This run uses the IHP SG13G2 PDK with a modified .lib file. The gates' delay, capacitance and power values were changed, so the results differ from those of the original IHP SG13G2. The other PDK files (.lef, .gds, wire RC) are unchanged.

**src/rtl/pipe_hazard_ctrl_pkg.sv**
```systemverilog
// -----------------------------------------------------------------------------
// pipe_pkg
// Shared definitions for the 5-stage pipeline control logic:
//   - ctrl_state_e   : hazard sequencer FSM state (RUN, MEM_WAIT, ERR)
//   - REG_AW         : architectural register index width
//   - stage_ctrl_t   : bundle of every pipeline-register enable and flush
//   - CTRL_* consts  : canonical control patterns, including the bubble
//                      encoding driven while the pipeline is held in reset
// -----------------------------------------------------------------------------
package pipe_pkg;

  localparam int unsigned REG_AW = 5;

  typedef enum logic [1:0] {
    RUN      = 2'd0,
    MEM_WAIT = 2'd1,
    ERR      = 2'd2
  } ctrl_state_e;

  // Enables first, then flushes; a flush loads a bubble (all control fields 0).
  typedef struct packed {
    logic pc_en;
    logic ifid_en;
    logic idex_en;
    logic exmem_en;
    logic memwb_en;
    logic ifid_flush;
    logic idex_flush;
    logic exmem_flush;
    logic memwb_flush;
  } stage_ctrl_t;

  // Control fields carried by a bubble inside a pipeline register.
  localparam logic BUBBLE_CTRL = 1'b0;

  // Normal flow: every stage advances, nothing squashed.
  localparam stage_ctrl_t CTRL_RUN = '{
    pc_en: 1'b1, ifid_en: 1'b1, idex_en: 1'b1, exmem_en: 1'b1, memwb_en: 1'b1,
    ifid_flush: 1'b0, idex_flush: 1'b0, exmem_flush: 1'b0, memwb_flush: 1'b0
  };

  // Bubble everywhere: the next edge loads a bubble into every stage register.
  localparam stage_ctrl_t CTRL_BUBBLE_ALL = '{
    pc_en: 1'b0, ifid_en: 1'b0, idex_en: 1'b0, exmem_en: 1'b0, memwb_en: 1'b0,
    ifid_flush: 1'b1, idex_flush: 1'b1, exmem_flush: 1'b1, memwb_flush: 1'b1
  };

  // Data-memory wait: front of the pipe holds, WB receives a bubble.
  localparam stage_ctrl_t CTRL_MEM_FREEZE = '{
    pc_en: 1'b0, ifid_en: 1'b0, idex_en: 1'b0, exmem_en: 1'b0, memwb_en: 1'b1,
    ifid_flush: 1'b0, idex_flush: 1'b0, exmem_flush: 1'b0, memwb_flush: 1'b1
  };

  // Error: everything holds, nothing is squashed, so state stays inspectable.
  localparam stage_ctrl_t CTRL_HALT = '{
    pc_en: 1'b0, ifid_en: 1'b0, idex_en: 1'b0, exmem_en: 1'b0, memwb_en: 1'b0,
    ifid_flush: 1'b0, idex_flush: 1'b0, exmem_flush: 1'b0, memwb_flush: 1'b0
  };

endpackage

```
**src/rtl/pipe_hazard_ctrl_if.sv**
```systemverilog
// -----------------------------------------------------------------------------
// pipe_hazard_ctrl_if
// Bundles the hazard sequencer's pipeline-facing signals.
//   master : the pipeline datapath (drives hazard inputs, receives controls)
//   slave  : pipe_hazard_ctrl
// Inputs to the sequencer:
//   id_rs1/id_rs2, id_use_rs1/id_use_rs2 : source regs of the ID instruction
//   ex_rd, ex_load, ex_br_taken          : EX instruction info
//   mem_req, dm_ready                    : data-memory access / completion
// Outputs from the sequencer:
//   pc_en, *_en, *_flush : pipeline register enables and bubble loads
//   mem_timeout          : sticky data-memory timeout flag
//   stall_cycles         : saturating count of cycles with pc_en=0
//   ctrl_state           : FSM state for debug
// -----------------------------------------------------------------------------
interface pipe_hazard_ctrl_if #(
  parameter int unsigned CNT_W = 32
);
  import pipe_pkg::*;

  logic [REG_AW-1:0] id_rs1;
  logic [REG_AW-1:0] id_rs2;
  logic              id_use_rs1;
  logic              id_use_rs2;
  logic [REG_AW-1:0] ex_rd;
  logic              ex_load;
  logic              ex_br_taken;
  logic              mem_req;
  logic              dm_ready;

  logic              pc_en;
  logic              ifid_en;
  logic              idex_en;
  logic              exmem_en;
  logic              memwb_en;
  logic              ifid_flush;
  logic              idex_flush;
  logic              exmem_flush;
  logic              memwb_flush;
  logic              mem_timeout;
  logic [CNT_W-1:0]  stall_cycles;
  logic [1:0]        ctrl_state;

  modport master (
    output id_rs1, id_rs2, id_use_rs1, id_use_rs2, ex_rd, ex_load, ex_br_taken,
           mem_req, dm_ready,
    input  pc_en, ifid_en, idex_en, exmem_en, memwb_en,
           ifid_flush, idex_flush, exmem_flush, memwb_flush,
           mem_timeout, stall_cycles, ctrl_state
  );

  modport slave (
    input  id_rs1, id_rs2, id_use_rs1, id_use_rs2, ex_rd, ex_load, ex_br_taken,
           mem_req, dm_ready,
    output pc_en, ifid_en, idex_en, exmem_en, memwb_en,
           ifid_flush, idex_flush, exmem_flush, memwb_flush,
           mem_timeout, stall_cycles, ctrl_state
  );

endinterface

```
**src/rtl/pipe_hazard_ctrl_hazard_detect.sv**
```systemverilog
// -----------------------------------------------------------------------------
// hazard_detect
// Purely combinational load-use comparator. Flags when the instruction in ID
// reads the destination of a load currently in EX. x0 never hazards.
// Ports:
//   i_id_rs1, i_id_rs2         : ID source register indices
//   i_id_use_rs1, i_id_use_rs2 : ID instruction actually reads that source
//   i_ex_rd                    : EX destination register index
//   i_ex_load                  : EX instruction is a load
//   o_load_use                 : load-use hazard present
// -----------------------------------------------------------------------------
module hazard_detect
  import pipe_pkg::*;
(
  input  logic [REG_AW-1:0] i_id_rs1,
  input  logic [REG_AW-1:0] i_id_rs2,
  input  logic              i_id_use_rs1,
  input  logic              i_id_use_rs2,
  input  logic [REG_AW-1:0] i_ex_rd,
  input  logic              i_ex_load,
  output logic              o_load_use
);

  logic w_rs1_hit;
  logic w_rs2_hit;
  logic w_rd_nonzero;

  assign w_rs1_hit    = i_id_use_rs1 && (i_id_rs1 == i_ex_rd);
  assign w_rs2_hit    = i_id_use_rs2 && (i_id_rs2 == i_ex_rd);
  assign w_rd_nonzero = (i_ex_rd != '0);

  assign o_load_use = i_ex_load && w_rd_nonzero && (w_rs1_hit || w_rs2_hit);

endmodule

```
**src/rtl/pipe_hazard_ctrl.sv**
```systemverilog
// -----------------------------------------------------------------------------
// pipe_hazard_ctrl
// Central stall/flush sequencer for the 5-stage pipeline. Drives the enable
// and flush of the PC, IF/ID, ID/EX, EX/MEM and MEM/WB registers.
// Priority: data-memory wait > taken branch > load-use.
// Ports:
//   clk  : clock
//   rst  : synchronous active-high reset
//   bus  : pipe_hazard_ctrl_if.slave (hazard inputs, stage controls,
//          mem_timeout, stall_cycles, ctrl_state)
// Parameters:
//   MEM_TIMEOUT : max consecutive data-memory wait cycles before ERR
//   CNT_W       : stall_cycles width (must match the interface CNT_W)
// -----------------------------------------------------------------------------
module pipe_hazard_ctrl
  import pipe_pkg::*;
#(
  parameter int unsigned MEM_TIMEOUT = 64,
  parameter int unsigned CNT_W       = 32
) (
  input  logic                clk,
  input  logic                rst,
  pipe_hazard_ctrl_if.slave   bus
);

  localparam int unsigned WAIT_W = $clog2(MEM_TIMEOUT + 1);
  localparam logic [WAIT_W-1:0] WAIT_LAST = WAIT_W'(MEM_TIMEOUT - 1);

  ctrl_state_e       r_state;
  ctrl_state_e       w_state_nxt;
  logic [WAIT_W-1:0] r_wait_cnt;
  logic [WAIT_W-1:0] w_wait_cnt_nxt;
  logic              r_mem_timeout;
  logic              w_mem_timeout_nxt;
  logic [CNT_W-1:0]  r_stall_cycles;

  logic              w_load_use;
  logic              w_mem_stall;
  stage_ctrl_t       w_ctrl;

  hazard_detect u_hazard_detect (
    .i_id_rs1     (bus.id_rs1),
    .i_id_rs2     (bus.id_rs2),
    .i_id_use_rs1 (bus.id_use_rs1),
    .i_id_use_rs2 (bus.id_use_rs2),
    .i_ex_rd      (bus.ex_rd),
    .i_ex_load    (bus.ex_load),
    .o_load_use   (w_load_use)
  );

  // In MEM_WAIT the access is already outstanding, so only dm_ready matters.
  always_comb begin
    w_mem_stall = 1'b0;
    if (r_state == RUN) begin
      w_mem_stall = bus.mem_req && !bus.dm_ready;
    end else if (r_state == MEM_WAIT) begin
      w_mem_stall = !bus.dm_ready;
    end
  end

  always_comb begin
    w_ctrl            = CTRL_RUN;
    w_state_nxt       = r_state;
    w_wait_cnt_nxt    = r_wait_cnt;
    w_mem_timeout_nxt = r_mem_timeout;

    if (rst) begin
      w_ctrl = CTRL_BUBBLE_ALL;
    end else begin
      case (r_state)
        RUN, MEM_WAIT: begin
          if (w_mem_stall) begin
            w_ctrl = CTRL_MEM_FREEZE;
            if (r_state == RUN) begin
              w_state_nxt    = MEM_WAIT;
              w_wait_cnt_nxt = WAIT_W'(1);
            end else if (r_wait_cnt == WAIT_LAST) begin
              w_state_nxt       = ERR;
              w_mem_timeout_nxt = 1'b1;
            end else begin
              w_wait_cnt_nxt = r_wait_cnt + WAIT_W'(1);
            end
          end else begin
            // Branch squashes the ID instruction, so its load-use is moot.
            if (bus.ex_br_taken) begin
              w_ctrl.ifid_flush = 1'b1;
              w_ctrl.idex_flush = 1'b1;
            end else if (w_load_use) begin
              w_ctrl.pc_en      = 1'b0;
              w_ctrl.ifid_en    = 1'b0;
              w_ctrl.idex_flush = 1'b1;
            end
            w_state_nxt    = RUN;
            w_wait_cnt_nxt = '0;
          end
        end
        ERR: begin
          w_ctrl = CTRL_HALT;
        end
        default: begin
          // Unreachable encoding: halt for one cycle and recover to RUN.
          w_ctrl         = CTRL_HALT;
          w_state_nxt    = RUN;
          w_wait_cnt_nxt = '0;
        end
      endcase
    end
  end

  always_ff @(posedge clk) begin
    if (rst) begin
      r_state        <= RUN;
      r_wait_cnt     <= '0;
      r_mem_timeout  <= 1'b0;
      r_stall_cycles <= '0;
    end else begin
      r_state       <= w_state_nxt;
      r_wait_cnt    <= w_wait_cnt_nxt;
      r_mem_timeout <= w_mem_timeout_nxt;
      if (!w_ctrl.pc_en && (r_stall_cycles != '1)) begin
        r_stall_cycles <= r_stall_cycles + CNT_W'(1);
      end
    end
  end

  assign bus.pc_en        = w_ctrl.pc_en;
  assign bus.ifid_en      = w_ctrl.ifid_en;
  assign bus.idex_en      = w_ctrl.idex_en;
  assign bus.exmem_en     = w_ctrl.exmem_en;
  assign bus.memwb_en     = w_ctrl.memwb_en;
  assign bus.ifid_flush   = w_ctrl.ifid_flush;
  assign bus.idex_flush   = w_ctrl.idex_flush;
  assign bus.exmem_flush  = w_ctrl.exmem_flush;
  assign bus.memwb_flush  = w_ctrl.memwb_flush;
  assign bus.mem_timeout  = r_mem_timeout;
  assign bus.stall_cycles = r_stall_cycles;
  assign bus.ctrl_state   = r_state;

endmodule
```
**src/flat_wrapper.sv**
```systemverilog
// flat-port wrapper written by rule: the top's interface ports become plain ports
module pipe_hazard_ctrl_flat import pipe_pkg::*;
#(
  parameter int unsigned MEM_TIMEOUT = 64,
  parameter int unsigned CNT_W       = 32
)
  (clk, rst, bus_id_rs1, bus_id_rs2, bus_id_use_rs1, bus_id_use_rs2, bus_ex_rd, bus_ex_load, bus_ex_br_taken, bus_mem_req, bus_dm_ready, bus_pc_en, bus_ifid_en, bus_idex_en, bus_exmem_en, bus_memwb_en, bus_ifid_flush, bus_idex_flush, bus_exmem_flush, bus_memwb_flush, bus_mem_timeout, bus_stall_cycles, bus_ctrl_state);
  pipe_hazard_ctrl_if #(.CNT_W(CNT_W)) bus_i ();
  input  logic clk;
  input  logic rst;
  input wire logic [$bits(bus_i.id_rs1)-1:0] bus_id_rs1;
  input wire logic [$bits(bus_i.id_rs2)-1:0] bus_id_rs2;
  input wire logic [$bits(bus_i.id_use_rs1)-1:0] bus_id_use_rs1;
  input wire logic [$bits(bus_i.id_use_rs2)-1:0] bus_id_use_rs2;
  input wire logic [$bits(bus_i.ex_rd)-1:0] bus_ex_rd;
  input wire logic [$bits(bus_i.ex_load)-1:0] bus_ex_load;
  input wire logic [$bits(bus_i.ex_br_taken)-1:0] bus_ex_br_taken;
  input wire logic [$bits(bus_i.mem_req)-1:0] bus_mem_req;
  input wire logic [$bits(bus_i.dm_ready)-1:0] bus_dm_ready;
  output wire logic [$bits(bus_i.pc_en)-1:0] bus_pc_en;
  output wire logic [$bits(bus_i.ifid_en)-1:0] bus_ifid_en;
  output wire logic [$bits(bus_i.idex_en)-1:0] bus_idex_en;
  output wire logic [$bits(bus_i.exmem_en)-1:0] bus_exmem_en;
  output wire logic [$bits(bus_i.memwb_en)-1:0] bus_memwb_en;
  output wire logic [$bits(bus_i.ifid_flush)-1:0] bus_ifid_flush;
  output wire logic [$bits(bus_i.idex_flush)-1:0] bus_idex_flush;
  output wire logic [$bits(bus_i.exmem_flush)-1:0] bus_exmem_flush;
  output wire logic [$bits(bus_i.memwb_flush)-1:0] bus_memwb_flush;
  output wire logic [$bits(bus_i.mem_timeout)-1:0] bus_mem_timeout;
  output wire logic [$bits(bus_i.stall_cycles)-1:0] bus_stall_cycles;
  output wire logic [$bits(bus_i.ctrl_state)-1:0] bus_ctrl_state;
  assign bus_i.id_rs1 = bus_id_rs1;
  assign bus_i.id_rs2 = bus_id_rs2;
  assign bus_i.id_use_rs1 = bus_id_use_rs1;
  assign bus_i.id_use_rs2 = bus_id_use_rs2;
  assign bus_i.ex_rd = bus_ex_rd;
  assign bus_i.ex_load = bus_ex_load;
  assign bus_i.ex_br_taken = bus_ex_br_taken;
  assign bus_i.mem_req = bus_mem_req;
  assign bus_i.dm_ready = bus_dm_ready;
  assign bus_pc_en = bus_i.pc_en;
  assign bus_ifid_en = bus_i.ifid_en;
  assign bus_idex_en = bus_i.idex_en;
  assign bus_exmem_en = bus_i.exmem_en;
  assign bus_memwb_en = bus_i.memwb_en;
  assign bus_ifid_flush = bus_i.ifid_flush;
  assign bus_idex_flush = bus_i.idex_flush;
  assign bus_exmem_flush = bus_i.exmem_flush;
  assign bus_memwb_flush = bus_i.memwb_flush;
  assign bus_mem_timeout = bus_i.mem_timeout;
  assign bus_stall_cycles = bus_i.stall_cycles;
  assign bus_ctrl_state = bus_i.ctrl_state;
  pipe_hazard_ctrl #(.MEM_TIMEOUT(MEM_TIMEOUT), .CNT_W(CNT_W)) u_core (.clk(clk), .rst(rst), .bus(bus_i));
endmodule
```
**config.mk**
```make
export PLATFORM = ihp-sg13g2
export DESIGN_NAME = pipe_hazard_ctrl_flat
export DESIGN_NICKNAME = d
export VERILOG_FILES = /design/src/rtl/pipe_hazard_ctrl_pkg.sv /design/src/rtl/pipe_hazard_ctrl_if.sv /design/src/rtl/pipe_hazard_ctrl_hazard_detect.sv /design/src/rtl/pipe_hazard_ctrl.sv /design/src/flat_wrapper.sv
export SDC_FILE = /design/constraint.sdc
export NUM_CORES = 1
export LEC_CHECK = 0
export ABC_AREA = 0
export BUFFER_PORTS_ARGS = -buffer_cell sg13g2_buf_2
export CAP_MARGIN = 10
export CORE_MARGIN = 20
export CORE_UTILIZATION = 30
export CTS_BUF_LIST = sg13g2_buf_4
export DETAILED_ROUTE_END_ITERATION = 16
export LIB_FILES = /design/modified/sg13g2_stdcell_typ_1p20V_25C.lib
export SLEW_MARGIN = 10
export SYNTH_ARGS = -nofsm -noshare
export SYNTH_HDL_FRONTEND = slang
export SYNTH_SLANG_ARGS = --single-unit
export TNS_END_PERCENT = 10
```
**constraint.sdc**
```tcl
create_clock -name clk -period 3.7 [get_ports clk]
set_input_delay 0.74 -clock clk [delete_from_list [all_inputs] [get_ports clk]]
set_output_delay 0.74 -clock clk [all_outputs]
set_load 0.1 [all_outputs]
```
**ihp-sg13g2_excerpts/config.mk**
```make
# Excerpt of ihp-sg13g2/config.mk
# A value set with ?= is a default, which the design's own settings replace.
export DONT_USE_CELLS += \
sg13g2_lgcp_1 \
sg13g2_sighold \
sg13g2_slgcp_1 \
sg13g2_dfrbp_2
export IO_PLACER_V ?= Metal2
export IO_PLACER_H ?= Metal3
export CORE_MARGIN ?= 17.5
export PLACE_DENSITY ?= 0.65
export MIN_ROUTING_LAYER    ?= Metal2
export MAX_ROUTING_LAYER    ?= Metal5
```
**ihp-sg13g2_excerpts/tech.lef**
```lef
# Excerpt of ihp-sg13g2/lef/sg13g2_tech.lef
LAYER Metal2
  TYPE ROUTING ;
  DIRECTION VERTICAL ;
  PITCH 0.48 ;
  WIDTH 0.20 ;
END Metal2
LAYER Metal3
  TYPE ROUTING ;
  DIRECTION HORIZONTAL ;
  PITCH 0.42 ;
  WIDTH 0.20 ;
END Metal3
LAYER Metal4
  TYPE ROUTING ;
  DIRECTION VERTICAL ;
  PITCH 0.48 ;
  WIDTH 0.20 ;
END Metal4
LAYER Metal5
  TYPE ROUTING ;
  DIRECTION HORIZONTAL ;
  PITCH 0.42 ;
  WIDTH 0.20 ;
END Metal5
# Excerpt of ihp-sg13g2/lef/sg13g2_stdcell.lef
SITE CoreSite
  CLASS CORE ;
  SIZE 0.48 BY 3.78 ;
END CoreSite
```
**ihp-sg13g2_excerpts/setRC.tcl**
```tcl
# Excerpt of ihp-sg13g2/setRC.tcl
# Resistance in kohm and capacitance in pF, per um of wire. Final timing uses extracted values instead.
set_layer_rc -layer Metal2 -resistance 2.53519E-03 -capacitance 1.69121E-04
set_layer_rc -layer Metal3 -resistance 1.54329E-03 -capacitance 1.82832E-04
set_layer_rc -layer Metal4 -resistance 6.31424E-04 -capacitance 1.66454E-04
set_layer_rc -layer Metal5 -resistance 6.84051E-04 -capacitance 8.57431E-05
set_wire_rc -signal -resistance 2.07259E-03 -capacitance 1.73072E-04
set_wire_rc -clock -resistance 2.48603E-03 -capacitance 1.44812E-04
```
**ihp-sg13g2_excerpts/modified/cells.lib**
```liberty
/* modified .lib (not the original values) */
/* An excerpt, not the whole library; the values are the modified ones that the flow read. Cells:
   for some kinds of gate, the type with the most total area after synthesis (run 1). Some cells of
   the worst setup path after layout (run 1) are included. Delay tables are given for some arcs of
   that path, cut to the rows and columns near its slews and loads. Of an arc's conditions, only
   those that set its delay on the path are kept. Further tables are examples, with their first few
   index points only. Other cells, attributes and tables are omitted. */
/* /design/modified/sg13g2_stdcell_typ_1p20V_25C.lib (modified) */
library (sg13g2_stdcell_typ_1p20V_25C) {
  delay_model : table_lookup;
  capacitive_load_unit (1,pf);
  leakage_power_unit : "1pW";
  time_unit : "1ns";
  voltage_unit : "1V";
  input_threshold_pct_fall : 50;
  input_threshold_pct_rise : 50;
  nom_voltage : 1.2;
  output_threshold_pct_fall : 50;
  output_threshold_pct_rise : 50;
  slew_lower_threshold_pct_fall : 20;
  slew_lower_threshold_pct_rise : 20;
  slew_upper_threshold_pct_fall : 80;
  slew_upper_threshold_pct_rise : 80;
  power_lut_template (POWER_7x7ds1) {
    variable_1 : input_transition_time;
    variable_2 : total_output_net_capacitance;
  }
  lu_table_template (TIMING_DELAY_7x7ds1) {
    variable_1 : input_net_transition;
    variable_2 : total_output_net_capacitance;
  }
  power_lut_template (passive_POWER_7x1ds1) {
    variable_1 : input_transition_time;
  }
  cell (sg13g2_a21oi_1) {
    area : 9.072;
    cell_leakage_power : 91.5816;
    pin (Y) {
      direction : "output";
      function : "!((A1*A2)+B1)";
      internal_power () {
        related_pin : "B1";
        rise_power (POWER_7x7ds1) {
          index_1 ("0.0186, 0.0966, 0.174");
          index_2 ("0.001, 0.0234");
          values ( \
            "0.00282212, 0.00338519", \
            "0.00274732, 0.00307201", \
            "0.00294111, 0.00297568" \
          );
        }
      }
    }
    pin (A1) {
      direction : "input";
      capacitance : 0.00334545;
      rise_capacitance : 0.00331437;
      fall_capacitance : 0.00337653;
    }
    pin (A2) {
      direction : "input";
      capacitance : 0.00338493;
      rise_capacitance : 0.00343636;
      fall_capacitance : 0.00333351;
    }
    pin (B1) {
      direction : "input";
      capacitance : 0.0031949;
      rise_capacitance : 0.00327317;
      fall_capacitance : 0.00311665;
    }
  }
  cell (sg13g2_a22oi_1) {
    area : 10.8486;
    pin (Y) {
      direction : "output";
      function : "!((A1*A2)+(B1*B2))";
      timing () {
        related_pin : "A1";
        timing_sense : negative_unate;
        timing_type : combinational;
        when : "(A2 * B1)";
        cell_fall (TIMING_DELAY_7x7ds1) {
          index_1 ("0.174, 0.3294, 0.6408");
          index_2 ("0.001, 0.0234");
          values ( \
            "0.109007, 0.247604", \
            "0.141435, 0.315063", \
            "0.18674, 0.416252" \
          );
        }
      }
    }
    pin (A1) {
      direction : "input";
      capacitance : 0.00344501;
      rise_capacitance : 0.00341943;
      fall_capacitance : 0.00347058;
    }
    pin (A2) {
      direction : "input";
      capacitance : 0.00343622;
      rise_capacitance : 0.00349324;
      fall_capacitance : 0.00337921;
    }
    pin (B1) {
      direction : "input";
      capacitance : 0.00337204;
      rise_capacitance : 0.00352431;
      fall_capacitance : 0.00321978;
    }
    pin (B2) {
      direction : "input";
      capacitance : 0.00334708;
      rise_capacitance : 0.00341746;
      fall_capacitance : 0.00327672;
    }
  }
  cell (sg13g2_and4_1) {
    area : 14.5152;
    cell_leakage_power : 212.673;
    pin (X) {
      direction : "output";
      function : "(A*B*C*D)";
      timing () {
        related_pin : "A";
        timing_sense : positive_unate;
        timing_type : combinational;
        cell_rise (TIMING_DELAY_7x7ds1) {
          index_1 ("0.0186, 0.0966, 0.174");
          index_2 ("0.001, 0.0234");
          values ( \
            "0.158158, 0.273343", \
            "0.199965, 0.316104", \
            "0.234111, 0.351524" \
          );
        }
      }
    }
    pin (A) {
      direction : "input";
      capacitance : 0.00236977;
      rise_capacitance : 0.0023564;
      fall_capacitance : 0.00238314;
    }
    pin (B) {
      direction : "input";
      capacitance : 0.00249579;
      rise_capacitance : 0.00253026;
      fall_capacitance : 0.00246131;
    }
    pin (C) {
      direction : "input";
      capacitance : 0.00249119;
      rise_capacitance : 0.00253497;
      fall_capacitance : 0.00244741;
    }
    pin (D) {
      direction : "input";
      capacitance : 0.00249915;
      rise_capacitance : 0.00255237;
      fall_capacitance : 0.00244592;
    }
  }
  cell (sg13g2_buf_2) {
    area : 9.072;
    pin (X) {
      direction : "output";
      function : "A";
      timing () {
        related_pin : "A";
        timing_sense : positive_unate;
        timing_type : combinational;
        cell_fall (TIMING_DELAY_7x7ds1) {
          index_1 ("0.0186, 0.0966, 0.174");
          index_2 ("0.001, 0.0468, 0.078, 0.1296, 0.216");
          values ( \
            "0.0695944, 0.139728, 0.179785, 0.245311, 0.354628", \
            "0.110955, 0.18257, 0.222724, 0.28821, 0.397493", \
            "0.138147, 0.211934, 0.252263, 0.317737, 0.426981" \
          );
        }
      }
    }
    pin (A) {
      direction : "input";
      capacitance : 0.00214779;
      rise_capacitance : 0.00218366;
      fall_capacitance : 0.00211193;
    }
  }
  cell (sg13g2_buf_8) {
    area : 23.5872;
    cell_leakage_power : 761.959;
    pin (X) {
      direction : "output";
      function : "A";
    }
    pin (A) {
      direction : "input";
      capacitance : 0.00702394;
      rise_capacitance : 0.00714126;
      fall_capacitance : 0.00690663;
    }
  }
  cell (sg13g2_dfrbpq_1) {
    area : 48.9888;
    cell_leakage_power : 439.044;
    pin (Q) {
      direction : "output";
      function : "IQ";
      timing () {
        related_pin : "CLK";
        timing_sense : non_unate;
        timing_type : rising_edge;
        cell_rise (TIMING_DELAY_7x7ds1) {
          index_1 ("0.0186, 0.0966, 0.174");
          index_2 ("0.001, 0.0234");
          values ( \
            "0.228216, 0.323472", \
            "0.283069, 0.379165", \
            "0.320546, 0.416465" \
          );
        }
      }
    }
    pin (CLK) {
      direction : "input";
      capacitance : 0.00216035;
      rise_capacitance : 0.00231609;
      fall_capacitance : 0.00197865;
      internal_power () {
        rise_power (passive_POWER_7x1ds1) {
          index_1 ("0.0186, 0.0966");
          values ( \
            "0.0101631, 0.00980766" \
          );
        }
      }
    }
    pin (D) {
      direction : "input";
      capacitance : 0.0011073;
      rise_capacitance : 0.00109943;
      fall_capacitance : 0.00111518;
    }
    pin (RESET_B) {
      direction : "input";
      capacitance : 0.00396759;
      rise_capacitance : 0.00397534;
      fall_capacitance : 0.00396114;
    }
    ff (IQ,IQN) {
      clear : "RESET_B'";
      clocked_on : "CLK";
      next_state : "D";
    }
  }
  cell (sg13g2_inv_1) {
    area : 5.4432;
    cell_leakage_power : 51.6626;
    pin (Y) {
      direction : "output";
      function : "!(A)";
      timing () {
        related_pin : "A";
        timing_sense : negative_unate;
        timing_type : combinational;
        cell_fall (TIMING_DELAY_7x7ds1) {
          index_1 ("0.174, 0.3294");
          index_2 ("0.001, 0.0234");
          values ( \
            "0.0554475, 0.167085", \
            "0.0703649, 0.223124" \
          );
        }
      }
    }
    pin (A) {
      direction : "input";
      capacitance : 0.0026954;
      rise_capacitance : 0.00274405;
      fall_capacitance : 0.00264677;
    }
  }
  cell (sg13g2_mux2_1) {
    area : 18.144;
    cell_leakage_power : 246.339;
    pin (X) {
      direction : "output";
      function : "(!S*A0)+(S*A1)";
      timing () {
        related_pin : "A0";
        timing_sense : positive_unate;
        timing_type : combinational;
        cell_rise (TIMING_DELAY_7x7ds1) {
          index_1 ("0.0186, 0.0966");
          index_2 ("0.001, 0.0234, 0.039");
          values ( \
            "0.101869, 0.192928, 0.250164", \
            "0.147661, 0.239148, 0.296509" \
          );
        }
      }
    }
    pin (A0) {
      direction : "input";
      capacitance : 0.00272494;
      rise_capacitance : 0.00276655;
      fall_capacitance : 0.00268332;
    }
    pin (A1) {
      direction : "input";
      capacitance : 0.00282692;
      rise_capacitance : 0.00286836;
      fall_capacitance : 0.00278547;
    }
    pin (S) {
      direction : "input";
      capacitance : 0.0049493;
      rise_capacitance : 0.00499466;
      fall_capacitance : 0.00490395;
    }
  }
  cell (sg13g2_nand2_1) {
    area : 7.2576;
    cell_leakage_power : 108.057;
    pin (Y) {
      direction : "output";
      function : "!(A*B)";
      timing () {
        related_pin : "A";
        timing_sense : negative_unate;
        timing_type : combinational;
        cell_rise (TIMING_DELAY_7x7ds1) {
          index_1 ("0.0186, 0.0966, 0.174");
          index_2 ("0.001, 0.0234, 0.039");
          values ( \
            "0.0304421, 0.116393, 0.174329", \
            "0.0585655, 0.173547, 0.23355", \
            "0.0726003, 0.218833, 0.286002" \
          );
        }
      }
    }
    pin (A) {
      direction : "input";
      capacitance : 0.00239532;
      rise_capacitance : 0.00242994;
      fall_capacitance : 0.0023607;
    }
    pin (B) {
      direction : "input";
      capacitance : 0.00247184;
      rise_capacitance : 0.0025697;
      fall_capacitance : 0.00237397;
    }
  }
  cell (sg13g2_nor2_1) {
    area : 7.2576;
    cell_leakage_power : 87.0697;
    pin (Y) {
      direction : "output";
      function : "!(A+B)";
    }
    pin (A) {
      direction : "input";
      capacitance : 0.00234132;
      rise_capacitance : 0.00231938;
      fall_capacitance : 0.00236327;
    }
    pin (B) {
      direction : "input";
      capacitance : 0.00224768;
      rise_capacitance : 0.00230443;
      fall_capacitance : 0.00219091;
    }
  }
  cell (sg13g2_nor4_2) {
    area : 21.7728;
    pin (Y) {
      direction : "output";
      function : "!(A+B+C+D)";
      timing () {
        related_pin : "A";
        timing_sense : negative_unate;
        timing_type : combinational;
        cell_rise (TIMING_DELAY_7x7ds1) {
          index_1 ("0.0186, 0.0966");
          index_2 ("0.001, 0.0468");
          values ( \
            "0.15791, 0.548282", \
            "0.194057, 0.58521" \
          );
        }
      }
    }
    pin (A) {
      direction : "input";
      capacitance : 0.00443434;
      rise_capacitance : 0.00438311;
      fall_capacitance : 0.00448556;
    }
    pin (B) {
      direction : "input";
      capacitance : 0.00440221;
      rise_capacitance : 0.00438885;
      fall_capacitance : 0.00441556;
    }
    pin (C) {
      direction : "input";
      capacitance : 0.00436749;
      rise_capacitance : 0.00438912;
      fall_capacitance : 0.00434586;
    }
    pin (D) {
      direction : "input";
      capacitance : 0.00426116;
      rise_capacitance : 0.00440338;
      fall_capacitance : 0.00411893;
    }
  }
  cell (sg13g2_o21ai_1) {
    area : 9.072;
    cell_leakage_power : 138.038;
    pin (Y) {
      direction : "output";
      function : "!((A1+A2)*B1)";
      timing () {
        related_pin : "A1";
        timing_sense : negative_unate;
        timing_type : combinational;
        cell_rise (TIMING_DELAY_7x7ds1) {
          index_1 ("0.0966, 0.174");
          index_2 ("0.001, 0.0234, 0.039");
          values ( \
            "0.114418, 0.307238, 0.436406", \
            "0.136661, 0.340518, 0.470159" \
          );
        }
      }
      internal_power () {
        related_pin : "B1";
        rise_power (POWER_7x7ds1) {
          index_1 ("0.0186, 0.0966, 0.174");
          index_2 ("0.001, 0.0234, 0.039");
          values ( \
            "0.00139817, 0.00182217, 0.00181587", \
            "0.00127155, 0.00162731, 0.00165948", \
            "0.00139397, 0.00150788, 0.00162045" \
          );
        }
      }
    }
    pin (A1) {
      direction : "input";
      capacitance : 0.00256238;
      rise_capacitance : 0.00263278;
      fall_capacitance : 0.00249198;
    }
    pin (A2) {
      direction : "input";
      capacitance : 0.00253886;
      rise_capacitance : 0.00268093;
      fall_capacitance : 0.00239678;
    }
    pin (B1) {
      direction : "input";
      capacitance : 0.00243932;
      rise_capacitance : 0.00250771;
      fall_capacitance : 0.00237093;
    }
  }
  cell (sg13g2_or3_1) {
    area : 12.7008;
    cell_leakage_power : 92.6615;
    pin (X) {
      direction : "output";
      function : "(A+B+C)";
      timing () {
        related_pin : "A";
        timing_sense : positive_unate;
        timing_type : combinational;
        cell_rise (TIMING_DELAY_7x7ds1) {
          index_1 ("0.0186, 0.0966, 0.174");
          index_2 ("0.001, 0.0234");
          values ( \
            "0.0852144, 0.1745", \
            "0.139183, 0.22899", \
            "0.175875, 0.267123" \
          );
        }
      }
    }
    pin (A) {
      direction : "input";
      capacitance : 0.00230886;
      rise_capacitance : 0.00231828;
      fall_capacitance : 0.00229946;
    }
    pin (B) {
      direction : "input";
      capacitance : 0.00224959;
      rise_capacitance : 0.0022823;
      fall_capacitance : 0.00221688;
    }
    pin (C) {
      direction : "input";
      capacitance : 0.00213874;
      rise_capacitance : 0.00222446;
      fall_capacitance : 0.00205303;
    }
  }
  cell (sg13g2_tiehi) {
    area : 7.2576;
    cell_leakage_power : 68.518;
    pin (L_HI) {
      direction : "output";
      function : "1";
    }
  }
  cell (sg13g2_xor2_1) {
    area : 14.5152;
    cell_leakage_power : 170.032;
    pin (X) {
      direction : "output";
      function : "(A^B)";
      timing () {
        related_pin : "A";
        timing_sense : positive_unate;
        timing_type : combinational;
        when : "!B";
        cell_fall (TIMING_DELAY_7x7ds1) {
          index_1 ("0.0186, 0.0966, 0.174");
          index_2 ("0.001, 0.0234, 0.039");
          values ( \
            "0.0981757, 0.167093, 0.206756", \
            "0.130572, 0.200624, 0.240485", \
            "0.152346, 0.224339, 0.264475" \
          );
        }
      }
    }
    pin (A) {
      direction : "input";
      capacitance : 0.00591763;
      rise_capacitance : 0.00598806;
      fall_capacitance : 0.00584719;
    }
    pin (B) {
      direction : "input";
      capacitance : 0.00528968;
      rise_capacitance : 0.00537327;
      fall_capacitance : 0.00520608;
    }
  }
}
```
Results with the modified .lib:
* After elaboration in Yosys (flattened, before gate mapping) *
Cells that the tools add are included.

operators by class
  reductions and logical operators = 15
  eq/ne operators = 8
  $add $sub $neg = 2
  bitwise gates (word level) = 2
  muxes and demuxes = 21

operator list
  cell                   count
  $add 32x1->32 const B  1
  $ne 32x32->1 const B   1
  $mux 7                 3
  $mux 9                 2
  $mux 2                 7
  $pmux 7 s2             1
  $eq 5x5->1             2
  $ne 4x4->1 const B     2
  $add 7x1->7 const B    1
  $eq 7x6->1 const B     1
  $logic_and 1x1->1      6
  $mux 1                 6
  $reduce_bool 5->1      1
  $pmux 2 s2             1
  $reduce_and 2->1       2
  $reduce_and 4->1       1
  $mux 3                 1
  $eq 2x1->1 const B     1
  $eq 2x2->1 const B     1
  $logic_not 1->1        2
  $logic_not 2->1        1
  $not 1->1              2
  $reduce_or 2->1        1
  $logic_or 1x1->1       1

word-level totals
  logic and storage cells = 52
  flip-flop bits (word level) = 42
  output and inout port bits = 44

* Depth between registers and ports, before layout *
Gate-level depths: netlist (run 1).

  depth in word-level cells = 11
  mapped depth = 9

* Cells and area by module *
A second synthesis (run 1) with hierarchy kept.

second synthesis, totals
  cell total of the unflattened synthesis = 302
  area total of the unflattened synthesis = 4634.0 µm²

modules (own cells, without submodules)
  module            cells each  times used  area an instance (µm²)
  pipe_hazard_ctrl  285         1           4394.5
  hazard_detect     17          1           239.5

* Worst setup path before layout (run 1) *
Ideal clock, no wire load.

  kind = in2out
  start point = input port rst
  end point = output port bus_pc_en
  slack = -0.750 ns
  data required time = 2.960 ns
  stages = 8
  data arrival time = 3.710 ns
  path through = buf_1 -> nor2_1 -> o21ai_1 -> inv_1 -> o21ai_1 -> buf_4 -> inv_1 -> buf_1

on the way
  cells in the longest elaborated chain, start to end = 1

RTL lines
  item         line                    RTL
  from (decl)  flat_wrapper.sv:10      input logic rst;
  $mux 9       pipe_hazard_ctrl.sv:67  if (rst) begin
  to (decl)    flat_wrapper.sv:20      output wire logic [$bits(bus_i.pc_en)-1:0] bus_pc_en;

Every way passes these cells.

* Worst setup path after layout (run 1) *
  start point = input port bus_ex_rd[0]
  end point = output port bus_pc_en

on the way
  cells in the longest elaborated chain, start to end = 9
  elaborated cells between the ends (all ways) = 13
  classes of those cells = eq/ne: 2; mux: 5; reduce/logical: 6

RTL lines
  item                                  line                                                                        RTL
  from (decl)                           flat_wrapper.sv:15                                                          input wire logic [$bits(bus_i.ex_rd)-1:0] bus_ex_rd;
  $eq 5x5->1 (on tied branches)         pipe_hazard_ctrl_hazard_detect.sv:28, pipe_hazard_ctrl_hazard_detect.sv:29
  $logic_and 1x1->1 (on tied branches)  pipe_hazard_ctrl_hazard_detect.sv:28, pipe_hazard_ctrl_hazard_detect.sv:29
  $logic_or 1x1->1                      pipe_hazard_ctrl_hazard_detect.sv:32                                        assign o_load_use = i_ex_load && w_rd_nonzero && (w_rs1_hit || w_rs2_hit);
  $logic_and 1x1->1 (*)                 pipe_hazard_ctrl_hazard_detect.sv:32
  $mux 2 (*)                            pipe_hazard_ctrl.sv:88                                                      end else if (w_load_use) begin
  $mux 2 (*)                            pipe_hazard_ctrl.sv:85                                                      if (bus.ex_br_taken) begin
  $mux 2 (*)                            pipe_hazard_ctrl.sv:72                                                      if (w_mem_stall) begin
  $mux 9 (*)                            pipe_hazard_ctrl.sv:70                                                      case (r_state)
  $mux 9 (*)                            pipe_hazard_ctrl.sv:67

Mark *: on every way between the ends. The rest lies on a longest branch, timed or not.

* Cells and area after synthesis (run 1), for the excerpt's cell types *
cells by type
  cell type                      count  area (µm²)
  dfrbpq_1                       42     2057.5
  a21oi_1                        27     244.9
  o21ai_1                        27     244.9
  and4_1                         11     159.7
  nor2_1                         20     145.2
  or3_1                          11     139.7
  nand2_1                        18     130.6
  xor2_1                         8      116.1
  nor4_2                         5      108.9
  inv_1                          18     98.0
  buf_8                          4      94.3
  mux2_1                         3      54.4
  a22oi_1                        4      43.4
  buf_2                          1      9.1
  tiehi                          1      7.3
  types not in the excerpt (21)  97     1028.8
  all cells                      297    4682.8

* Slew, load and delay along the final worst setup path (run 1) *
Loads are pin plus wire capacitance. Wire resistance can move a delay away from a plain table lookup.

launch
  kind = in2out
  input arrival = 0.7400 ns

arcs
  cell type  pins     edge in and out  wire delay to the input (ns)  input transition (ns)  load capacitance (pF)  arc delay (ns)  arrival at the output (ns)
  buf_2      A to X   fall to fall     0.0000                        0.0001                 0.0186                 0.0865          0.8265
  xor2_1     A to X   fall to fall     0.0002                        0.0452                 0.0071                 0.1281          0.9547
  nor4_2     A to Y   fall to rise     0.0001                        0.0695                 0.0091                 0.2504          1.2052
  a22oi_1    A1 to Y  rise to fall     0.0001                        0.1956                 0.0085                 0.1616          1.3669
  o21ai_1    A1 to Y  fall to rise     0.0001                        0.1130                 0.0237                 0.3162          1.6831
  inv_1      A to Y   rise to fall     0.0005                        0.3112                 0.0050                 0.0950          1.7786
  buf_2      A to X   fall to fall     0.0000                        0.0713                 0.1023                 0.2386          2.0173

end of the path
  data arrival time = 2.0186 ns
  data required time = 2.9600 ns
  slack = 0.9414 ns

Results with the modified .lib:
==> results of run 1 <==
==> per-layer routing <==
metal	routed length, µm	vias up
Metal5	0	-
Metal4	160	0
Metal3	4214	40
Metal2	5201	1052
Metal1	-	1293
==> power by group through the flow <==
stage               clock (mW)  sequential (mW)  combinational [mW]
floorplan                    0            0.589              0.0649
global placement             0            0.578              0.0917
detailed placement           0            0.578              0.0935
CTS                      0.198            0.569              0.0939
global route             0.215            0.569               0.102
finish                   0.185            0.570              0.0938
==> path summary, 6_finish.rpt <==
path	slack, ns	start	to	cells after the start
hold reg to reg	0.42	u_core.bus.mem_timeout$_SDFFE_PP0P_	u_core.bus.mem_timeout$_SDFFE_PP0P_	2
setup reg to reg	1.20	u_core.bus.stall_cycles[11]$_SDFFE_PP0P_	u_core.bus.stall_cycles[5]$_SDFFE_PP0P_	9
hold / removal	0.42	u_core.bus.mem_timeout$_SDFFE_PP0P_	u_core.bus.mem_timeout$_SDFFE_PP0P_	2
setup / recovery	0.94	bus_ex_rd[0]	bus_pc_en	7
==> area by class of cell <==
class / count / area (µm²) / share of cell area
timing repair buffer: 82 / 714.9 / 0.1263
sequential: 42 / 2058 / 0.3635
tie: 42 / 304.8 / 0.05385
clock buffer: 9 / 130.6 / 0.02308
inverter: 18 / 99.79 / 0.01763
clock inverter: 6 / 32.66 / 0.005769
multi-input combinational: 218 / 2321 / 0.4099
==> cell usage in the layout, fill, tap and decap left out, types with 5 or more instances in the layout <==
cell / netlist / final
a21oi_1: 27 / 27
a221oi_1: 5 / 5
and2_1: 6 / 6
and4_1: 11 / 11
buf_1: 12 / 16
buf_2: 1 / 66
buf_4: 1 / 9
dfrbpq_1: 42 / 42
inv_1: 18 / 23
nand2_1: 18 / 18
nand2b_1: 5 / 5
nand3_1: 11 / 11
nand3b_1: 6 / 6
nand4_1: 11 / 11
nor2_1: 20 / 19
nor2b_1: 13 / 13
nor3_1: 6 / 6
nor4_2: 5 / 5
o21ai_1: 27 / 27
or3_1: 11 / 11
or4_1: 7 / 7
tiehi: 1 / 42
xor2_1: 8 / 8
==> worst register-to-register path, stage delays in order (launching register included) <==
cell	delay [ns]
dfrbpq_1	0.36
nand4_1	0.35
or4_1	0.43
nor3_2	0.18
or3_1	0.22
buf_1	0.17
buf_1	0.21
buf_1	0.20
or3_1	0.16
a21oi_1	0.07
==> synthesized netlist by cell type (all sizes together), types with 8 or more instances <==
master	number
nand3	11
nor2b	13
inv	18
xor2	8
nor2	21
a21oi	27
and4	11
nor3	8
nand2	18
buf	18
dfrbpq	42
or3	12
o21ai	27
nand4	11
==> cells by family after synthesis <==
family,Yosys count
muxes,3
xor gates and xnor gates,12
and+or+nand+nor,139
other,1
DFF,42
AOI/OAI and AO/OA,64
buffers and inverters,36
==> state kept, by name, indices dropped and copies added, names as in the netlist <==
register	flops
u_core.bus.mem_timeout	1
u_core.bus.stall_cycles	32
u_core.bus.ctrl_state	2
u_core.r_wait_cnt	7
==> flow_summary.toml, run 1 <==
[power]
power.total_mw = 0.8490
switching_share = 0.1986
peakVddDrop_v = 0.002397
pwr-share-clk = 0.218
p_per_area_nw_per_um2 = 150.0
p_int_mw = 0.6797
power_frac_seq = 0.671
power_frac_comb = 0.110
p_switching_mw = 0.1686
p_leak_nw = 695.3

[placement]
port-buffer-count = 66
gp_congestion = 0.4880
dpl_cell_area_um2 = 5498
post-place-cells = 402
dp_hpwl_um = 7615
dp_slack_ns = 0.9536

[routing]
drt_iter0_markers = 161
vias_per_cell = 5.719
antenna_left = 0
drt_wl_total_um = 9576
drc = 0
first_pass_iters = 4
dr_total_vias = 2385
wire_per_inst_um = 22.96

[synthesis]
ys_warn_count = 1
ys.flop_type = "dfrbpq_1"
yosysTopAreaCell = "dfrbpq_1"
synth-seq-cells = 42
syn_inst = 297
muxShareOfSynthArea = 0.01162
synth-xor-area-share = 0.03720
netlist_area_um2 = 4683
syn_avg_cell_area_um2 = 15.77
synth_area_leaders = "dfrbpq_1 (44%), a21oi_1 (5.2%), o21ai_1 (5.2%)"
yosysUniqueCellTypes = 36
synth_comb_area_leader = "simple AND/OR/NAND/NOR gates"
synth_compound_area_frac = 0.1321
yosys.area_share.simple = 0.3135
synth_top_area_share = 0.4394
ys_seq_area_frac = 0.4394

[status]
outcome = "complete, no violations"

[worst_setup_path]
critPathSlowestCell = "o21ai_1"
critical_path.max_stage_delay_ns = 0.32
crit_buf_inv = 3
setup.worst_path.end_class = "primary output"
critPathKind = "input pin to primary output"
crit_top_cell = "buf_2"
path_max_fanout = 5
required_ns = 2.96
crit_arrival_ns = 2.02
cp_top_family = "compound AO/OA/AOI/OAI gates"
cp_cell_sequence = "buf_2, xor2_1, nor4_2, a22oi_1, o21ai_1, inv_1, buf_2"
cp-start-kind = "input pin"

[timing]
finClkSkew_ns = 0.008770
hold-worst-slack_ns = 0.4214
fmax_mhz = 362.5
setup_ws_ns = 0.9414
period_needed_ns = 2.759
drv_fanout = 0
setup_tns_ns = 0
slew_viol_final = 0
hold_viol = 0
setup_viol = 0
worst_slew_margin_rel = 0.8229
rsz0062_at_grt = "no"
tightest_slew_ns = 0.4442
period_share = 0.7456

[global_routing]
grt_pass1_wl_um = 15110
antenna_found_initial = 0
overflow = 0
metal2_usage = 0.1239
metal4_usage = 0.0008466
busiest_layer = "Metal2"
grt_pass1_vias = 2376
groute.usage.overall = 0.04895
grt_max_degree = 9
grt_use_metal3 = 0.07648

[finish]
nFillCells = 1002
final_util = 0.3764
stdcell_area_um2 = 5661
num-nets-final = 436
n_antenna_cell = 0
drive_gt1_frac = 0.2134
instances_no_fill = 417
area_growth_pct = 20.88

[clocking]
cts_tree = "built"
insertion_delay_ns = 0.26
ctsRootBufferMaster = "buf_4"
cts_resized = 0
cts-hold-fix-buffers = 0
clkTransAtPathRegs_ns = 0.05
htreeDepth = 3
numCtsBuffers = 9
cts.sinks = 42
cts_buffer_depth = 2
cts_setup_buffers = 0

[die]
die_h_um = 164.9
rows = 32
die_w_um = 164.9
start_util = 0.3114
coreArea_um2 = 15040
dieArea_um2 = 27210
taps = 0
ios = 67

[run]
maxCapViolCount = 0

[hold_path]
min_path_type = "flop to flop"
Note: power is estimated with default switching activity, not from simulation.
==> run 2: changes to the inputs <==
==> constraint.sdc (replaced) <==
create_clock -name clk -period 2.4 [get_ports clk]
set_input_delay 0.48 -clock clk [delete_from_list [all_inputs] [get_ports clk]]
set_output_delay 0.48 -clock clk [all_outputs]
set_load 0.1 [all_outputs]
Results with the modified .lib:
==> flow_summary.toml, run 2 (synthesized netlist as in run 1, its figures left out) <==
[status]
outcome = "complete, no violations"

[worst_setup_path]
path_max_fanout = 3
critPathKind = "input pin to primary output"
crit_arrival_ns = 1.80
cp-start-kind = "input pin"
setup.worst_path.end_class = "primary output"
required_ns = 1.92
ff2ff_path_depth = 6

[finish]
nFillCells = 980
num-nets-final = 444
layout_commonest_cell = "buf_2"
final_util = 0.3816
largest_reg_flops = 32
final_cell_mix = "buf_2 (67), tiehi (42), dfrbpq_1 (41)"
n_antenna_cell = 0
area_growth_pct = 22.55
drive_gt1_frac = 0.2165
stdcell_area_um2 = 5739

[timing]
hold_viol = 0
period_needed_ns = 2.277
drv_fanout = 0
worst_slew_margin_rel = 0.8623
setup_ws_ns = 0.1227
fmax_mhz = 439.1
setup_viol = 0
hold-worst-slack_ns = 0.4130
rsz0062_at_grt = "no"
period_share = 0.9489
slew_viol_final = 0
tightest_slew_ns = 0.3452
finClkSkew_ns = 0.005543

[clocking]
cts-hold-fix-buffers = 0
htreeDepth = 3
cts_tree = "built"
cts_resized = 0
clkTransAtPathRegs_ns = 0.05
cts.sinks = 42
cts_buffer_depth = 2
insertion_delay_ns = 0.26
ctsRootBufferMaster = "buf_4"
cts_setup_buffers = 0
numCtsBuffers = 9

[routing]
antenna_left = 0
drt_wl_total_um = 9790
first_pass_iters = 4
dr_total_vias = 2353
dr_wl_metal3_um = 4481
wire_per_inst_um = 23.04
dr_wl_metal4_um = 107
drt_iter0_markers = 109
vias_per_cell = 5.536
drc = 0
metal2_length_um = 5202

[power]
pwr-share-clk = 0.214
power_frac_seq = 0.672
switching_share = 0.1961
power.total_mw = 1.308
p_leak_nw = 694.6
p_int_mw = 1.050
p_per_area_nw_per_um2 = 227.8
power_frac_comb = 0.114
p_switching_mw = 0.2563
peakVddDrop_v = 0.002095

[die]
dieArea_um2 = 27210
coreArea_um2 = 15040
die_h_um = 164.9
ios = 67
die_w_um = 164.9
rows = 32
start_util = 0.3114
taps = 0

[placement]
port-buffer-count = 66
dpl_cell_area_um2 = 5576
dp_slack_ns = 0.03443
dp_hpwl_um = 7955
gp_congestion = 0.5120

[global_routing]
grt_pass1_wl_um = 15310
antenna_found_initial = 0
groute.usage.overall = 0.04958
grt_pass1_vias = 2399
overflow = 0
grt_max_degree = 9

[run]
maxCapViolCount = 0

[hold_path]
holdPathStages = 2
min_path_type = "flop to flop"
[run 2: worst paths after layout]
| kind | end | slack, ns | startpoint |
|---|---|---|---|
| worst max-delay path | bus_ifid_en | 0.12 | bus_ex_rd[4] |
| worst min register to register | u_core.bus.mem_timeout$_SDFFE_PP0P_ | 0.41 | u_core.bus.mem_timeout$_SDFFE_PP0P_ |
| worst min-delay path | u_core.bus.mem_timeout$_SDFFE_PP0P_ | 0.41 | u_core.bus.mem_timeout$_SDFFE_PP0P_ |
| worst max register to register | u_core.bus.stall_cycles[27]$_SDFFE_PP0P_ | 0.26 | u_core.bus.stall_cycles[1]$_SDFFE_PP0P_ |
[run 2: stage by stage]
step,instances,setup TNS (ns)
finish,425,0
global route,425,0
CTS,425,0
detailed placement,410,0
global placement,410,0
floorplan,338,-0.9214
[run 2: worst max-delay path, stage by stage]
cell and delay, ns:
buf_2 0.09, xor2_1 0.13, nor4_2 0.28, a22oi_1 0.18
o21ai_1 0.35, inv_8 0.06, buf_2 0.23
[run 2: layout make-up]
cell class                      count  area [µm²]  share of cell area
Clock buffer                        9       130.6             0.02276
Clock inverter                      6       32.66            0.005691
Inverter                           18       116.1             0.02023
Multi-Input combinational cell    218        2321              0.4044
Sequential cell                    42        2059              0.3588
Tie cell                           42       304.8             0.05311
Timing Repair Buffer               90       774.7              0.1350
[run 2: per-layer routing]
layer | track usage | share of wire | vias up
Metal1 | - | - | 1304
Metal2 | 0.1211 | 0.53 | 1023
Metal3 | 0.08079 | 0.46 | 26
Metal4 | 0.001016 | 0.011 | 0
Metal5 | 0 | 0 | -
[run 2: power by group through the flow]
stage,combinational [mW],sequential [mW],clock [mW]
2_1_floorplan,0.103,0.908,0
3_3_place_gp,0.146,0.891,0
3_5_place_dp,0.148,0.891,0
4_1_cts,0.149,0.878,0.293
5_1_grt,0.161,0.877,0.320
6_report,0.149,0.879,0.280
==> run 3: changes to the inputs <==
--- a/config.mk
+++ b/config.mk
@@ -8,11 +8,15 @@
 export ABC_AREA = 0
 export BUFFER_PORTS_ARGS = -buffer_cell sg13g2_buf_2
 export CAP_MARGIN = 10
+export CELL_PAD_IN_SITES_DETAIL_PLACEMENT = 2
+export CELL_PAD_IN_SITES_GLOBAL_PLACEMENT = 2
 export CORE_MARGIN = 20
 export CORE_UTILIZATION = 30
 export CTS_BUF_LIST = sg13g2_buf_4
 export DETAILED_ROUTE_END_ITERATION = 16
+export GPL_TIMING_DRIVEN = 0
 export LIB_FILES = /design/modified/sg13g2_stdcell_typ_1p20V_25C.lib
+export PLACE_DENSITY_LB_ADDON = 0.1
 export SLEW_MARGIN = 10
 export SYNTH_ARGS = -nofsm -noshare
 export SYNTH_HDL_FRONTEND = slang
==> constraint.sdc (replaced) <==
create_clock -name clk -period 1.8 [get_ports clk]
set_input_delay 0.36 -clock clk [delete_from_list [all_inputs] [get_ports clk]]
set_output_delay 0.36 -clock clk [all_outputs]
set_load 0.1 [all_outputs]
Results with the modified .lib:
==> flow_summary.toml, run 3 (synthesized netlist as in run 1, its figures left out) <==
[status]
outcome = "complete, but fails checks"
violations = "setup timing"

[clocking]
insertion_delay_ns = 0.26
clkTransAtPathRegs_ns = 0.05
cts_tree = "built"
cts_buffer_depth = 2
ctsRootBufferMaster = "buf_4"
htreeDepth = 3
cts.sinks = 42
numCtsBuffers = 9

[placement]
port-buffer-count = 65
dp_hpwl_um = 9367
dp_slack_ns = -0.6246
gp_congestion = 0.4911

[routing]
drc = 0
dr_wl_metal4_um = 54
dr_total_vias = 2647
dr_wl_metal3_um = 5428
vias_per_cell = 5.402
antenna_left = 0
drt_iter0_markers = 105
drt_wl_total_um = 13060
wire_per_inst_um = 26.66
first_pass_iters = 4
metal2_length_um = 7582

[worst_setup_path]
critical_path.max_stage_delay_ns = 0.30
cp-start-kind = "flop"
setup.worst_path.end_class = "flop"
crit_arrival_ns = 1.95
cp_cell_sequence = "and4_1, and2_2, and3_2, and4_2, buf_1, nand3_1, a221oi_1"
required_ns = 1.85
critPathKind = "flop to flop"
path_max_fanout = 3
critPathSlowestCell = "and4_2"
crit_buf_inv = 1
cp_top_family = "simple AND/OR/NAND/NOR gates"

[timing]
period_share = 1.053
hold_viol = 0
drv_fanout = 0
tightest_slew_ns = 0.2934
fmax_mhz = 527.7
finClkSkew_ns = 0.006551
slew_viol_final = 0
setup_viol = 27
period_needed_ns = 1.895
rsz0062_at_grt = "yes"
worst_slew_margin_rel = 0.8830
setup_ws_ns = -0.09496

[global_routing]
antenna_found_initial = 0
grt_pass1_wl_um = 19590
grt_pass1_vias = 2789
grt_max_degree = 9
overflow = 0
groute.usage.overall = 0.06461

[finish]
drive_gt1_frac = 0.3082
n_antenna_cell = 0
multi_input_area_um2 = 2373
layout_commonest_cell = "buf_2"
area_growth_pct = 45.49
nFillCells = 1002
largest_reg_flops = 32
num-nets-final = 508
seq_area_um2 = 2101
final_cell_mix = "buf_2 (66), buf_1 (64), tiehi (42)"

[power]
switching_share = 0.2085
p_switching_mw = 0.3900
p_int_mw = 1.480
power.total_mw = 1.870
power_frac_comb = 0.160
pwr-share-clk = 0.214
peakVddDrop_v = 0.004619
p_leak_nw = 626.2
p_per_area_nw_per_um2 = 274.5
power_frac_seq = 0.626

[hold_path]
min_path_type = "input pin to flop"

[die]
taps = 0
coreArea_um2 = 15040
ios = 67
start_util = 0.3114
die_h_um = 164.9
die_w_um = 164.9
dieArea_um2 = 27210
rows = 32

[run]
maxCapViolCount = 0
==> run 3: changes by cell type in the layout (fill, tap and decap cells not counted), moves of 6 or more <==
cell | before | now
buf_1 | 23 | 64
dfrbpq_1 | 41 | 18
buf_8 | 0 | 10
buf_4 | 9 | 15
buf_16 | 0 | 8
dfrbpq_2 | 1 | 24
==> run 3: tightest hold or removal path, stage by stage <==
cell and delay [ns]:
buf_2 0.07, nor2_2 0.06, o21ai_1 0.06, a21oi_1 0.06
==> run 3: routing by layer <==
| layer | GRT usage | up-vias | part of all wire |
|---|---|---|---|
| Metal5 | 0 | - | 0 |
| Metal4 | 0 | 0 | 0.0041 |
| Metal3 | 0.09714 | 9 | 0.42 |
| Metal2 | 0.1697 | 1200 | 0.58 |
| Metal1 | - | 1438 | - |
==> run 3: through the flow <==
stage | instance area, µm² | TNS [ns] | hold slack, ns | util | instances
6_report | 6813 | -1.072 | 0.3960 | 0.4531 | 490
5_1_grt | 6813 | -5.943 | 0.4087 | 0.4531 | 490
4_1_cts | 6594 | -1.995 | 0.4122 | 0.4385 | 471
3_5_place_dp | 5672 | -15.06 | 0.3987 | 0.3772 | 413
3_3_place_gp | 5599 | -9.957 | 0.3922 | 0.3723 | 403
2_1_floorplan | 5010 | -20.54 | 0.3776 | - | 338
==> run 3: final cells by class <==
class / count / area share
repair buffers: 138 / 0.2224
tie cells: 42 / 0.04474
clock buffers: 9 / 0.01917
clock inverters: 7 / 0.005593
plain buffers: 16 / 0.03435
flip-flops and latches: 42 / 0.3084
multi-input cells: 218 / 0.3483
inverters: 18 / 0.01704
==> run 3: path summary, 6_finish.rpt <==
check,start,endpoint,slack (ns),cells past startpoint
hold / removal,bus_dm_ready,u_core.r_wait_cnt[0]$_SDFFE_PP0P_,0.40,4
setup / recovery,u_core.bus.stall_cycles[1]$_SDFFE_PP0P_,u_core.bus.stall_cycles[29]$_SDFFE_PP0P_,-0.09,7
setup reg to reg,u_core.bus.stall_cycles[1]$_SDFFE_PP0P_,u_core.bus.stall_cycles[29]$_SDFFE_PP0P_,-0.09,7
hold reg to reg,u_core.bus.mem_timeout$_SDFFE_PP0P_,u_core.bus.mem_timeout$_SDFFE_PP0P_,0.41,2
==> run 3: power by group through the flow <==
stage | clock (mW) | sequential (mW) | combinational (mW)
final | 0.400 | 1.17 | 0.299
after global routing | 0.458 | 1.17 | 0.321
after CTS | 0.412 | 1.17 | 0.289
after detailed placement | 0 | 1.19 | 0.225
after global placement | 0 | 1.19 | 0.214
after floorplan | 0 | 1.21 | 0.136
==> run 3: what timing repair did <==
item | in CTS | in global routing
pin swaps | 37 | 27
gates cloned | 0 | 0
endpoints found under the hold margin | 0 | 0
setup buffers | 46 | 30
gates resized for setup | 59 | 28
setup endpoints to repair | 38 | 43
hold buffers | 0 | 0
